`config.mk`:
```
export PLATFORM = ihp-sg13g2
export DESIGN_NAME = uart_tx_buffered
export DESIGN_NICKNAME = d
export VERILOG_FILES = /design/src/rtl/uart_tx_buffered.sv
export SDC_FILE = /design/constraint.sdc
export NUM_CORES = 1
export LEC_CHECK = 0
export ABC_AREA = 0
export BUFFER_PORTS_ARGS = -buffer_cell sg13g2_buf_2
export CORE_MARGIN = 20
export CORE_UTILIZATION = 55
export DETAILED_ROUTE_END_ITERATION = 12
export PLACE_DENSITY = 0.77
export RECOVER_POWER = 25
export SETUP_SLACK_MARGIN = 0.2
export SYNTH_ARGS = -nofsm -noshare
export SYNTH_HDL_FRONTEND = slang
export SYNTH_SLANG_ARGS = --single-unit
```
`constraint.sdc`:
```
create_clock -name clk -period 1.3 [get_ports clk]
set_input_delay 0.065 -clock clk [delete_from_list [all_inputs] [get_ports clk]]
set_output_delay 0.065 -clock clk [all_outputs]
set_load 0.02 [all_outputs]
```
`src/rtl/uart_tx_buffered.sv`:
```
// uart_tx_buffered: byte FIFO feeding a UART frame serializer (8N1, or 8E1 when UART_TX_PARITY_EN is defined).
// Latency: a push shows in count after one edge; the start bit begins on the edge after the pop.
// Backpressure: none; pushes while full are dropped and latched in the sticky overflow flag.
module uart_tx_buffered #(
    parameter  int CLK_HZ     = 27000000,
    parameter  int BAUD       = 115200,
    parameter  int FIFO_DEPTH = 16,
    localparam int AW         = $clog2(FIFO_DEPTH)
) (
    input  logic        clk,
    input  logic        cpu_resetn,
    input  logic        wr_en,
    input  logic [7:0]  wr_data,
    output logic        full,
    output logic [AW:0] count,
    output logic        busy,
    output logic        overflow,
    output logic        uart_tx
);

    localparam int CLKS_PER_BIT = CLK_HZ / BAUD;
    localparam int BW = (CLKS_PER_BIT > 1) ? $clog2(CLKS_PER_BIT) : 1;
    localparam logic [BW-1:0] BCNT_LAST = BW'(CLKS_PER_BIT - 1);
    localparam logic [AW:0]   DEPTH_CNT = (AW+1)'(FIFO_DEPTH);

    typedef enum logic [2:0] {
        S_IDLE,
        S_START,
        S_DATA,
`ifdef UART_TX_PARITY_EN
        S_PARITY,
`endif
        S_STOP
    } state_t;

    state_t          state, state_n;
    logic [7:0]      mem [FIFO_DEPTH];
    logic [AW-1:0]   wr_ptr, rd_ptr;
    logic [7:0]      shreg, shreg_n;
    logic [BW-1:0]   bcnt, bcnt_n;
    logic [2:0]      bit_idx, bit_idx_n;
    logic            tx_n;
    logic            push, pop, bit_done;
`ifdef UART_TX_PARITY_EN
    logic            par_q, par_n;
`endif

    assign full     = (count == DEPTH_CNT);
    assign push     = wr_en && !full;
    assign pop      = (state == S_IDLE) && (count != '0);
    assign busy     = (count != '0) || (state != S_IDLE);
    assign bit_done = (bcnt == BCNT_LAST);

    always_ff @(posedge clk) begin
        if (push) mem[wr_ptr] <= wr_data;
    end

    always_comb begin
        state_n   = state;
        shreg_n   = shreg;
        bcnt_n    = bcnt;
        bit_idx_n = bit_idx;
`ifdef UART_TX_PARITY_EN
        par_n     = par_q;
`endif
        case (state)
            S_IDLE: begin
                if (pop) begin
                    shreg_n = mem[rd_ptr];
`ifdef UART_TX_PARITY_EN
                    par_n   = ^mem[rd_ptr];
`endif
                    bcnt_n  = '0;
                    state_n = S_START;
                end
            end
            S_START: begin
                bcnt_n = bcnt + BW'(1);
                if (bit_done) begin
                    bcnt_n    = '0;
                    bit_idx_n = '0;
                    state_n   = S_DATA;
                end
            end
            S_DATA: begin
                bcnt_n = bcnt + BW'(1);
                if (bit_done) begin
                    bcnt_n    = '0;
                    shreg_n   = {1'b0, shreg[7:1]};
                    bit_idx_n = bit_idx + 3'd1;
                    if (bit_idx == 3'd7) begin
`ifdef UART_TX_PARITY_EN
                        state_n = S_PARITY;
`else
                        state_n = S_STOP;
`endif
                    end
                end
            end
`ifdef UART_TX_PARITY_EN
            S_PARITY: begin
                bcnt_n = bcnt + BW'(1);
                if (bit_done) begin
                    bcnt_n  = '0;
                    state_n = S_STOP;
                end
            end
`endif
            S_STOP: begin
                bcnt_n = bcnt + BW'(1);
                if (bit_done) begin
                    bcnt_n  = '0;
                    state_n = S_IDLE;
                end
            end
            default: state_n = S_IDLE;
        endcase

        // Line level is decoded from the next state so uart_tx can be a plain register.
        tx_n = 1'b1;
        case (state_n)
            S_START:  tx_n = 1'b0;
            S_DATA:   tx_n = shreg_n[0];
`ifdef UART_TX_PARITY_EN
            S_PARITY: tx_n = par_n;
`endif
            default:  tx_n = 1'b1;
        endcase
    end

    always_ff @(posedge clk or negedge cpu_resetn) begin
        if (!cpu_resetn) begin
            state    <= S_IDLE;
            shreg    <= '0;
            bcnt     <= '0;
            bit_idx  <= '0;
            uart_tx  <= 1'b1;
            wr_ptr   <= '0;
            rd_ptr   <= '0;
            count    <= '0;
            overflow <= 1'b0;
`ifdef UART_TX_PARITY_EN
            par_q    <= 1'b0;
`endif
        end else begin
            state    <= state_n;
            shreg    <= shreg_n;
            bcnt     <= bcnt_n;
            bit_idx  <= bit_idx_n;
            uart_tx  <= tx_n;
`ifdef UART_TX_PARITY_EN
            par_q    <= par_n;
`endif
            if (push) wr_ptr <= wr_ptr + AW'(1);
            if (pop)  rd_ptr <= rd_ptr + AW'(1);
            count    <= count + (AW+1)'(push) - (AW+1)'(pop);
            overflow <= overflow | (wr_en && full);
        end
    end

endmodule

```
Yosys cells after proc, flatten, opt, wreduce, memory -nomap -nowiden
Memory sizes are Yosys's and may differ from the RTL's.
Index checks and enable logic that the tools add are counted.
Storage, ports and cells
  register bits: 37
  memory bits (writable): 128
  input port bits: 11
  output and inout bits: 9
  logic and storage cells: 62
  memories kept: 1
Cells by class
  $add $sub $neg: 6
  eq/ne operators: 11
  multiplexer cells: 18
  bitwise operators: 1
  reductions and logical operators: 15
Memory list
  mem: depth 16, width 8, rd ports 1, clocked after memory_dff 0, write ports 1, line 37  | logic [7:0] mem [FIFO_DEPTH];
Operators by type and width (number)
  8-bit 2-to-1 mux: 4
  8-bit case mux with 2 select lines: 2
  3-bit 2-to-1 mux: 7
  3-bit case mux with 4 select lines: 1
  3-bit by 2-bit == test with 1-bit output, second input constant: 3
  4-bit by 1-bit adder with 4-bit output, second input constant: 2
  8-bit by 1-bit adder with 8-bit output, second input constant: 1
  8-bit == test, second input constant: 1
  3-bit by 1-bit == test with 1-bit output, second input constant: 2
  2-bit != test, second input constant: 3
  3-bit case mux with 2 select lines: 1
  3-bit AND reduction: 2
  2-bit nonzero test: 3
  5-bit by 1-bit adder with 5-bit output: 1
  5-bit == test, second input constant: 1
  5-bit nonzero test: 1
  5-bit by 1-bit subtractor with 5-bit output: 1
  3-bit by 1-bit adder with 3-bit output, second input constant: 1
  3-bit == test, second input constant: 1
  1-bit logical AND: 3
  3-bit zero test: 1
  3-bit nonzero test: 1
  3-bit OR reduction: 1
  1-bit 2-to-1 mux: 2
  other kinds (5): 5

Logic depth before layout (Yosys ltp)
Gate-level depths: netlist of run 1.
  depth in word-level cells: 6
  mapped depth: 8
  gate-level depth less buffers: 5

Least setup slack after synthesis of run 1
OpenSTA, ideal clock, no wires.
  path kind: flip-flop to flip-flop
  start point: register count[2]
  end point: memory mem[12][0]
  library setup time: 0.122 ns
  arrival time: 1.143 ns
  required time: 1.178 ns
  slack: 0.035 ns
  stages on the path, launching flop included: 8
  buffers on the path: 2
  clock period less this slack: 1.265 ns
  cells stage by stage: dfrbpq_1 -> buf_8 -> or4_2 -> o21ai_1 -> nor3_1 -> nand2b_1 -> buf_8 -> mux2_1
On the way
  word-level cells in the longest chain between the ends: 5
RTL lines
  start, declared: line 15  | output logic [AW:0] count,
  start signal, assigned: line 156  | count <= count + (AW+1)'(push) - (AW+1)'(pop);
  5-bit == test: line 48  | assign full = (count == DEPTH_CNT);
  1-bit zero test: line 49  | assign push = wr_en && !full;
  1-bit logical AND: line 49
  1-bit 2-to-1 mux: line 55  | if (push) mem[wr_ptr] <= wr_data;
  1-bit 2-to-1 mux (not written as such): line 55
  end, declared: line 37
Every way passes these cells.

Worst setup path after layout of run 1
  start point: register count[2]
  end point: memory mem[12][1]
Same word-level chain as after synthesis.

==> out/metrics.cfg, run 1 <==
[finish]
stdcell_count=885
multi_input_area_um2=5680
final_layout_size_suffix_gt1_share_pct=22.0
regArea_um2=8050
nFillCells=977
n_antenna_cell=0
syn2layout_area_growth_pct=28.5
final_util_pct=72.0
final_nets=893

[floorplanning]
dieArea_um2=40600
die_y_um=201
die_w_um=201
ioPinCount=20
rows=42
tapcell.inserted=0
core_um2=25600
initial_core_util_pct=56.0

[logic_synthesis]
syn_avg_cell_area_um2=23.9
yosys_warnings=1
synthesis.instances=600
synthDistinctLibCells=37
synth_area_um2=14300
ys_seq_area_share_pct=56.0
ys_ff_latch=164

[critical_path]
timing.rr.start=count[2]
criticalPathCategory=flip-flop to flip-flop
endpoint_kind=flip-flop
crit_required_ns=1.55
critPathLaunch=count[2]
cp.arrival_ns=1.60
worstPathMaxFanout=8
cp-start-kind=flip-flop

[power]
power.total_uw=22000
vdd_drop_max_mv=15.8
powerDensity_nw_per_um2=1200
leakage_uw=0.625

[clock_tree]
cts_root_buffer=buf_8
cts_tree=built
clk_pin_slew_worst_paths_ns=0.03
cts_buffer_depth=3
cts_sinks=164
htree_levels=5
clk_latency_ns=0.37
numCtsBuffers=49

[placed_design]
place_inst=766
gp_congestion=0.472
dp_worst_setup_slack_ns=-0.199
dpl.hpwl_mm=17.7
io_buffers=19

[drt]
viasPerCell=6.27
drtAntennaViolNets=0
wl_per_cell_um=30.5
drcViolationCount=0
routed_wirelength_mm=27.0
drt-pass1-iter-count=5
vias=5546
drtIter0Drc=330

[status]
violations=max-fanout violations, negative setup slack
status=finished with violations

[global_route]
grt_pass1_vias=5672
overflow=0
antenna_found_initial=0
track_usage_pct=8.92
grt_max_degree=17
grt_pass1_wl_mm=40.7

[timing]
fin_crit_ns=1.35
max_slew_margin_pct=88.9
fin_crit_sh_pct=104
drv_fanout=1
max_freq_ghz=0.741
setup_slack_ns=-0.0494
hold_ws_ns=0.281
setup_viol=52
fin_worst_skew_ns=0.00898
drv_slew=0
tightest_slew_ns=0.279
hold_viol=0
rsz0062_at_grt=yes

[run]
maxCapViolCount=0

[min_path]
hp-start=wr_data[7]
hold_class=input pin to flip-flop

## repair_timing
action                                  4_1_cts  5_1_grt
pin swaps                                    17       15
hold buffers                                 10        0
setup buffers                                40       15
cloned                                        0        0
endpoints found under the setup margin      160      164
resized for setup                            69       26
hold endpoints to repair                     28        0
## placed cells by master (no fill, tap or decap), types with 4 or more instances in the layout
cell           instances
inv_1                 16
nor2_1                10
a21oi_2                4
buf_2                 41
dfrbpq_1             154
nand2_1               19
a22oi_1                9
buf_4                  5
tiehi                128
buf_8                 73
nand3_1                5
nor2_2                 6
o21ai_1               30
nor2b_2                4
a21o_1                 5
mux2_2                 8
xnor2_1               11
nor4_2                 4
nand2b_1              14
buf_1                 71
a21oi_1               22
nand2_2                9
buf_16                18
dlygate4sd3_1         10
mux4_1                31
nor3_2                 6
mux2_1               130
nor3_1                 8
dfrbpq_2              10
## per-stage QoR
step | TNS, ns | cell area, um2
2_1_floorplan | 0 | 15400
3_3_place_gp | -2.31 | 15700
3_5_place_dp | -5.73 | 15700
4_1_cts | -0.0680 | 18200
5_1_grt | -4.20 | 18400
6_report | -1.27 | 18400
## logic make-up after synthesis
| family | share of synthesized area, % |
|---|---|
| mux | 25.8 |
| flops | 56.0 |
| simple gates | 6.56 |
| buf+inv | 5.36 |
| compound gates | 5.01 |
| xor+xnor | 1.21 |
| other cells | 0.0506 |
## critical path: stages (launching register included)
cell	delay, ns
dfrbpq_2	0.18
or4_2	0.27
buf_1	0.09
o21ai_1	0.08
buf_2	0.11
buf_2	0.08
nor3_2	0.06
nand2b_1	0.07
buf_8	0.10
mux2_1	0.17
## power by group
| part | internal, uW | switching (uW) |
|---|---|---|
| clock | 3660 | 1660 |
| sequential | 9960 | 961 |
| combinational | 3540 | 2240 |
| total | 17200 | 4870 |
## routing by layer
layer / routed length (um) / up-vias / global-route usage (%)
Metal1: - / 2757 / -
Metal2: 15100 / 2595 / 24.4
Metal3: 10500 / 194 / 12.3
Metal4: 1440 / 0 / 0.320
Metal5: 0 / - / 0
## area by class of cell
cell class,instances,area share (%)
Inverter,14,0.453
Clock buffer,50,8.20
Timing Repair Buffer,168,11.7
Sequential cell,164,43.7
Multi-Input combinational cell,357,30.8
Clock inverter,4,0.118
Tie cell,128,5.04
## final timing paths
path	endpoint	slack [ns]	depth (start not counted)
max	mem[12][1]	-0.05	9
min	mem[0][7]	0.28	3
max reg2reg	mem[12][1]	-0.05	9
min reg2reg	overflow	0.28	1
max in group asynchronous	shreg[2]	0.51	4
min in group asynchronous	count[3]	0.37	2
## cell usage after synthesis
master	n	area (um2)
inv_1	14	76.2
nor4_1	3	32.7
a21oi_1	25	227
nor3_1	12	109
o21ai_1	30	272
mux2_1	130	2360
nand2_1	28	203
or4_2	1	16.3
and3_1	4	50.8
nor3_2	2	32.7
buf_1	32	232
nor2_2	1	10.9
buf_4	10	145
buf_2	14	127
nand2b_1	14	127
nor4_2	1	21.8
nand4_1	3	32.7
and4_2	1	16.3
or2_1	2	18.1
and2_1	1	9.07
nand3b_1	2	25.4
a221oi_1	3	43.5
a22oi_1	9	97.6
nand3_1	5	45.4
mux4_1	31	1180
or3_1	1	12.7
a21oi_2	1	14.5
buf_8	8	189
nor2_1	15	109
and4_1	1	14.5
xor2_1	1	14.5
mux2_2	8	160
nor2b_1	6	54.4
xnor2_1	11	160
a21o_1	5	63.5
tiehi	1	7.26
dfrbpq_1	164	8030
## flip-flops by register name, indices dropped and copies added (netlist names)
name	flops
mem	128
bcnt	8
shreg	8
count	5
rd_ptr	4
wr_ptr	4
bit_idx	3
state	2
overflow	1
uart_tx	1
Power figures use the tool's default switching activity.
==> inputs of run 2 (changes only) <==
clock period = 1.4 ns   (was 1.3 ns; I/O delays follow)
==> run 2 against run 1 <==
  * The flow still finishes with violations (max-fanout violations, negative setup slack)
  * Final area fell by 1.7%
  * Setup slack improved by 0.028 ns
  * Die area did not move
  * Clock power fell by 7.3%
  * Core utilization fell by 1.2 points
  * Sequential power fell by 7%
  * First-iteration DRC count fell by 6.1%
  * Sequential share of layout area rose by 0.73 points
  * Largest cell class unchanged
  * Highest routed layer is now Metal5
==> out/metrics.cfg, run 2 (same netlist as run 1, synthesis figures left out) <==
[status]
status=finished with violations
violations=max-fanout violations, negative setup slack

[drt]
wl_per_cell_um=29.9  ; -2.0%
drt-metal2-wl_mm=14.4  ; -4.7%
dr_wl_metal4_mm=1.00  ; -30%
wl_metal3_mm=10.6  ; +0.87%
drt-pass1-iter-count=5  ; unchanged
viasPerCell=6.18  ; -1.4%
drtIter0Drc=310  ; -6.1%
drtAntennaViolNets=0  ; unchanged
routed_wirelength_mm=26.0  ; -3.8%
drcViolationCount=0  ; unchanged
vias=5365  ; -3.3%

[critical_path]
cp.arrival_ns=1.35  ; -0.25 ns
critPathMaxStageDelay_ns=0.27  ; about the same
crit_slowest_cell=or4_2
criticalPathCategory=flip-flop to output port
endpoint_kind=output port
path_common_cell=buf_8
crit_required_ns=1.33  ; -0.22 ns
cp-start-kind=flip-flop
worstPathMaxFanout=2  ; -6
r2r_cells=9  ; unchanged
path_cells=or4_2, buf_8, nor4_2, buf_2, buf_8, inv_4, buf_8

[finish]
syn2layout_area_growth_pct=26.3
mostFrequentLayoutCells=157 x dfrbpq_1, 130 x mux2_1, 128 x tiehi
final_nets=877  ; -1.8%
nFillCells=1000  ; +2.4%
layout_commonest_cell=dfrbpq_1
regMostFlops=mem
n_antenna_cell=0  ; unchanged
reg_top3=mem: 128 flops, bcnt: 8 flops, shreg: 8 flops
final_layout_size_suffix_gt1_share_pct=19.9  ; -2.1 points
largest_reg_flops=128  ; unchanged

[timing]
fin_crit_sh_pct=102
max_slew_margin_pct=90.4  ; +1.5 points
setup_slack_ns=-0.0216  ; +0.0278 ns
max_freq_ghz=0.703
tns_ns=-0.0216  ; +1.25 ns
setup_viol=1  ; -98%
rsz0062_at_grt=yes
fin_crit_ns=1.42
hold_viol=0  ; unchanged
tightest_slew_ns=0.242  ; -0.0370 ns
fin_worst_skew_ns=0.00487  ; -0.00411 ns
drv_slew=0  ; unchanged
drv_fanout=1  ; unchanged

[global_route]
grt_pass1_vias=5569  ; -1.8%
grt_max_degree=17  ; unchanged
grt_pass1_wl_mm=38.7  ; -4.9%
overflow=0  ; unchanged
antenna_found_initial=0  ; unchanged
track_usage_pct=8.48  ; -0.45 points

[floorplanning]
die_w_um=201  ; unchanged
core_um2=25600  ; unchanged
initial_core_util_pct=56.0  ; unchanged
die_y_um=201  ; unchanged
dieArea_um2=40600  ; unchanged
rows=42  ; unchanged
ioPinCount=20  ; unchanged
tapcell.inserted=0  ; unchanged

[run]
maxCapViolCount=0  ; unchanged

[clock_tree]
clk_pin_slew_worst_paths_ns=0.03  ; about the same
cts_sinks=164  ; unchanged
numCtsBuffers=49  ; unchanged
cts_tree=built
cts_root_buffer=buf_8
htree_levels=5  ; unchanged
clk_latency_ns=0.37  ; about the same
cts_buffer_depth=3  ; unchanged

[placed_design]
gp_congestion=0.474  ; +0.51%
dpl.hpwl_mm=17.2  ; -3.2%
dp_worst_setup_slack_ns=0.00956  ; +0.208 ns
io_buffers=19  ; unchanged

[min_path]
hold_class=input pin to flip-flop
whs_path_depth=3  ; unchanged

[power]
powerDensity_nw_per_um2=1120  ; -6.6%
leakage_uw=0.636  ; +1.7%
power.total_uw=20200  ; -8.2%
vdd_drop_max_mv=11.9  ; -25%

-- run 2: cell count changes in the layout (fill, tap and decap cells not counted), moves of 2 or more --
cell / previous run / this run
buf_16: 18 / 16
buf_8: 73 / 70
buf_2: 41 / 34
nor2_1: 10 / 12
buf_1: 71 / 68
nor3_1: 8 / 10
dfrbpq_1: 154 / 157
nor3_2: 6 / 4
nor2_2: 6 / 4
dfrbpq_2: 10 / 7
-- run 2: critical path: cells and delay by family (launching register included) --
kind / cells / cell delay, ns
buffers and inverters: 5 / 0.40
DFF: 1 / 0.18
and+or+nand+nor: 2 / 0.40
-- run 2: stage by stage --
step	cells	util [%]	hold slack (ns)	cell area, um2
after floorplan	727	-	0.167	15300
after global placement	764	60.6	0.274	15500
after detailed placement	764	60.6	0.278	15500
after CTS	850	69.5	0.0497	17800
after global routing	868	70.7	0.0567	18100
final	868	70.7	0.0692	18100
-- run 2: area by class of cell --
class | instances | area (um2) | area share, %
inverters | 14 | 81.6 | 0.451
clock buffers | 49 | 1500 | 8.30
clock inverters | 4 | 21.8 | 0.120
flip-flops and latches | 164 | 8050 | 44.4
repair buffers | 152 | 1880 | 10.4
tie cells | 128 | 929 | 5.13
multi-input cells | 357 | 5650 | 31.2
-- run 2: path summary, 6_finish.rpt --
kind | from | to | slack [ns]
setup / recovery | count[1] | busy | -0.02
hold / removal | wr_data[5] | mem[1][5] | 0.07
setup reg to reg | count[1] | mem[5][4] | 0.05
hold reg to reg | overflow | overflow | 0.29
max in group asynchronous | cpu_resetn | shreg[7] | 0.71
min in group asynchronous | cpu_resetn | bcnt[3] | 0.39
-- run 2: timing repair --
item,CTS,global route
hold endpoints to repair,17,0
endpoints found under the setup margin,147,158
setup buffers,24,18
pin swaps,14,10
hold buffers,9,0
gates resized for setup,71,34
-- run 2: layer usage --
layer | global-route usage, % | share of wire, % | vias up
Metal1 | - | - | 2721
Metal2 | 21.9 | 55 | 2492
Metal3 | 12.8 | 41 | 146
Metal4 | 0.154 | 3.9 | 6
Metal5 | 0 | 0.089 | -
-- run 2: report_power, final --
part	internal (uW)	switching, uW
sequential	9240	874
clock	3390	1540
combinational	3130	2040
total	15800	4460
==> inputs of run 3 (changes only) <==
SKIP_CTS_REPAIR_TIMING = 1   (was unset)
==> run 3 against run 2 <==
  * The flow finishes with violations (max-fanout violations)
  * Core utilization fell by 0.79 points
  * Combinational power decreased by 2%
  * Final area fell by 1.1%
  * Global-route usage shrank 0.33 points
  * First-iteration DRC count is 14% lower
  * Maximum frequency increased by 1.6%
  * Sequential share of layout area rose by 0.50 points
  * Highest routed layer is now Metal4
==> out/metrics.cfg, run 3 (same netlist as run 1, synthesis figures left out) <==
[status]
status=finished with violations
violations=max-fanout violations

[finish]
largest_reg_flops=128  ; unchanged
reg_top3=mem: 128 flops, bcnt: 8 flops, shreg: 8 flops
final_cell_area_um2=17900  ; -1.1%
syn2layout_area_growth_pct=24.9
final_util_pct=69.9  ; -0.79 points
nFillCells=1040  ; +4.0%
n_antenna_cell=0  ; unchanged
final_layout_size_suffix_gt1_share_pct=19.2  ; -0.73 points
regArea_um2=8050  ; unchanged
final_nets=863  ; -1.6%
layout_commonest_cell=dfrbpq_1
stdcell_count=854  ; -1.6%
multi_input_area_um2=5690  ; +0.71%
regMostFlops=mem
mostFrequentLayoutCells=157 x dfrbpq_1, 130 x mux2_1, 128 x tiehi

[critical_path]
crit_required_ns=1.65  ; +0.32 ns
path_cells=or4_2, buf_1, o21ai_1, buf_2, nor3_2, buf_2, nand2_2, buf_8, mux2_1
cp.arrival_ns=1.65  ; +0.30 ns
cpLargestDelayFamily=buffers and inverters
path_common_cell=buf_2
cp_num_buf_inv=4  ; -1
endpoint_kind=flip-flop
cp-start-kind=flip-flop
r2r_cells=9  ; unchanged
critPathMaxStageDelay_ns=0.27  ; about the same
cp.depth=9  ; +2
criticalPathCategory=flip-flop to flip-flop
crit_slowest_cell=or4_2
worstPathMaxFanout=4  ; +2

[floorplanning]
rows=42  ; unchanged
die_y_um=201  ; unchanged
die_w_um=201  ; unchanged
core_um2=25600  ; unchanged
dieArea_um2=40600  ; unchanged
initial_core_util_pct=56.0  ; unchanged
ioPinCount=20  ; unchanged
tapcell.inserted=0  ; unchanged

[global_route]
grt_pass1_wl_mm=37.2  ; -3.9%
antenna_found_initial=0  ; unchanged
overflow=0  ; unchanged
track_usage_pct=8.15  ; -0.33 points
grt_pass1_vias=5416  ; -2.7%
grt_max_degree=17  ; unchanged

[drt]
drtAntennaViolNets=0  ; unchanged
wl_per_cell_um=29.5  ; -1.6%
viasPerCell=6.14  ; -0.62%
drtIter0Drc=268  ; -14%
drcViolationCount=0  ; unchanged
routed_wirelength_mm=25.2  ; -3.2%
vias=5246  ; -2.2%
drt-pass1-iter-count=4  ; -1

[run]
maxCapViolCount=0  ; unchanged

[power]
pwr-share-comb_pct=25.2  ; -0.4 points
pwr-share-clk_pct=24.5  ; about the same
internal_power_uw=15700  ; -0.41%
p_sw_share_pct=21.9  ; -0.18 points
power.switching_uw=4390  ; -1.4%
powerDensity_nw_per_um2=1120  ; +0.49%
vdd_drop_max_mv=11.9  ; +0.19%
leakage_uw=0.639  ; +0.42%
power_frac_seq_pct=50.3  ; +0.3 points

[timing]
drv_fanout=1  ; unchanged
tightest_slew_ns=0.272  ; +0.0306 ns
max_slew_margin_pct=89.1  ; -1.2 points
drv_slew=0  ; unchanged
hold_viol=0  ; unchanged
rsz0062_at_grt=yes
setup_viol=0  ; -1
max_freq_ghz=0.715  ; +1.6%
fin_worst_skew_ns=0.0211  ; +0.0162 ns
fin_crit_ns=1.40  ; -0.0230 ns
hold_ws_ns=0.0727  ; +0.00350 ns
setup_slack_ns=0.00141  ; +0.0230 ns
fin_crit_sh_pct=99.9  ; -1.6 points

[placed_design]
io_buffers=19  ; unchanged
dpl.hpwl_mm=17.2  ; unchanged
place_inst=764  ; unchanged
place_area_um2=15500  ; unchanged
gp_congestion=0.474  ; unchanged
dp_worst_setup_slack_ns=0.00956  ; unchanged

[min_path]
whs_path_depth=3  ; unchanged
hold_class=input pin to flip-flop

[clock_tree]
cts_buffer_depth=3  ; unchanged
htree_levels=5  ; unchanged
clk_pin_slew_worst_paths_ns=0.03  ; about the same
clk_latency_ns=0.39  ; +0.02 ns
cts_sinks=164  ; unchanged
cts_root_buffer=buf_8
numCtsBuffers=49  ; unchanged
cts_tree=built

[run 3: cell count changes in the layout (fill, tap and decap cells not counted), sizes merged]
cell	previous run	this run
buf	192	178
[run 3: path summary, 6_finish.rpt]
check                                start  slack (ns)        end
worst min-delay path            wr_data[5]        0.07  mem[1][5]
worst min register to register    overflow        0.29   overflow
worst max-delay path              count[3]       0.001  mem[5][2]
min in group asynchronous       cpu_resetn        0.37    bcnt[3]
worst max register to register    count[3]       0.001  mem[5][2]
max in group asynchronous       cpu_resetn        0.71   shreg[2]
[run 3: routing by layer]
metal | routed length, um | global-route usage (%)
Metal4 | 852 | 0.0221
Metal3 | 10300 | 12.6
Metal5 | 0 | 0
Metal2 | 14000 | 20.9
[run 3: layout make-up]
| cell class | count | share of cell area [%] |
|---|---|---|
| tie | 128 | 5.19 |
| inverter | 14 | 0.456 |
| clock buffer | 49 | 8.40 |
| multi-input combinational | 357 | 31.8 |
| sequential | 164 | 44.9 |
| timing repair buffer | 138 | 9.14 |
| clock inverter | 4 | 0.122 |
[run 3: through the flow]
stage	TNS [ns]	power, uW
CTS	-0.204	19800
global placement	0	14600
finish	0	20100
detailed placement	0	14800
floorplan	0	13600
global route	-2.28	20900
[run 3: power by group through the flow]
stage / sequential, uW / clock (uW) / combinational [uW]
after floorplan: 9800 / 0 / 3830
after global placement: 10100 / 0 / 4540
after detailed placement: 10200 / 0 / 4630
after CTS: 10100 / 4960 / 4680
after global routing: 10300 / 5180 / 5410
final: 10100 / 4920 / 5060
[run 3: tightest hold or removal path, delay by kind of cell]
kind,cells,cell delay [ns]
buffers and inverters,2,0.20
multiplexers,1,0.14
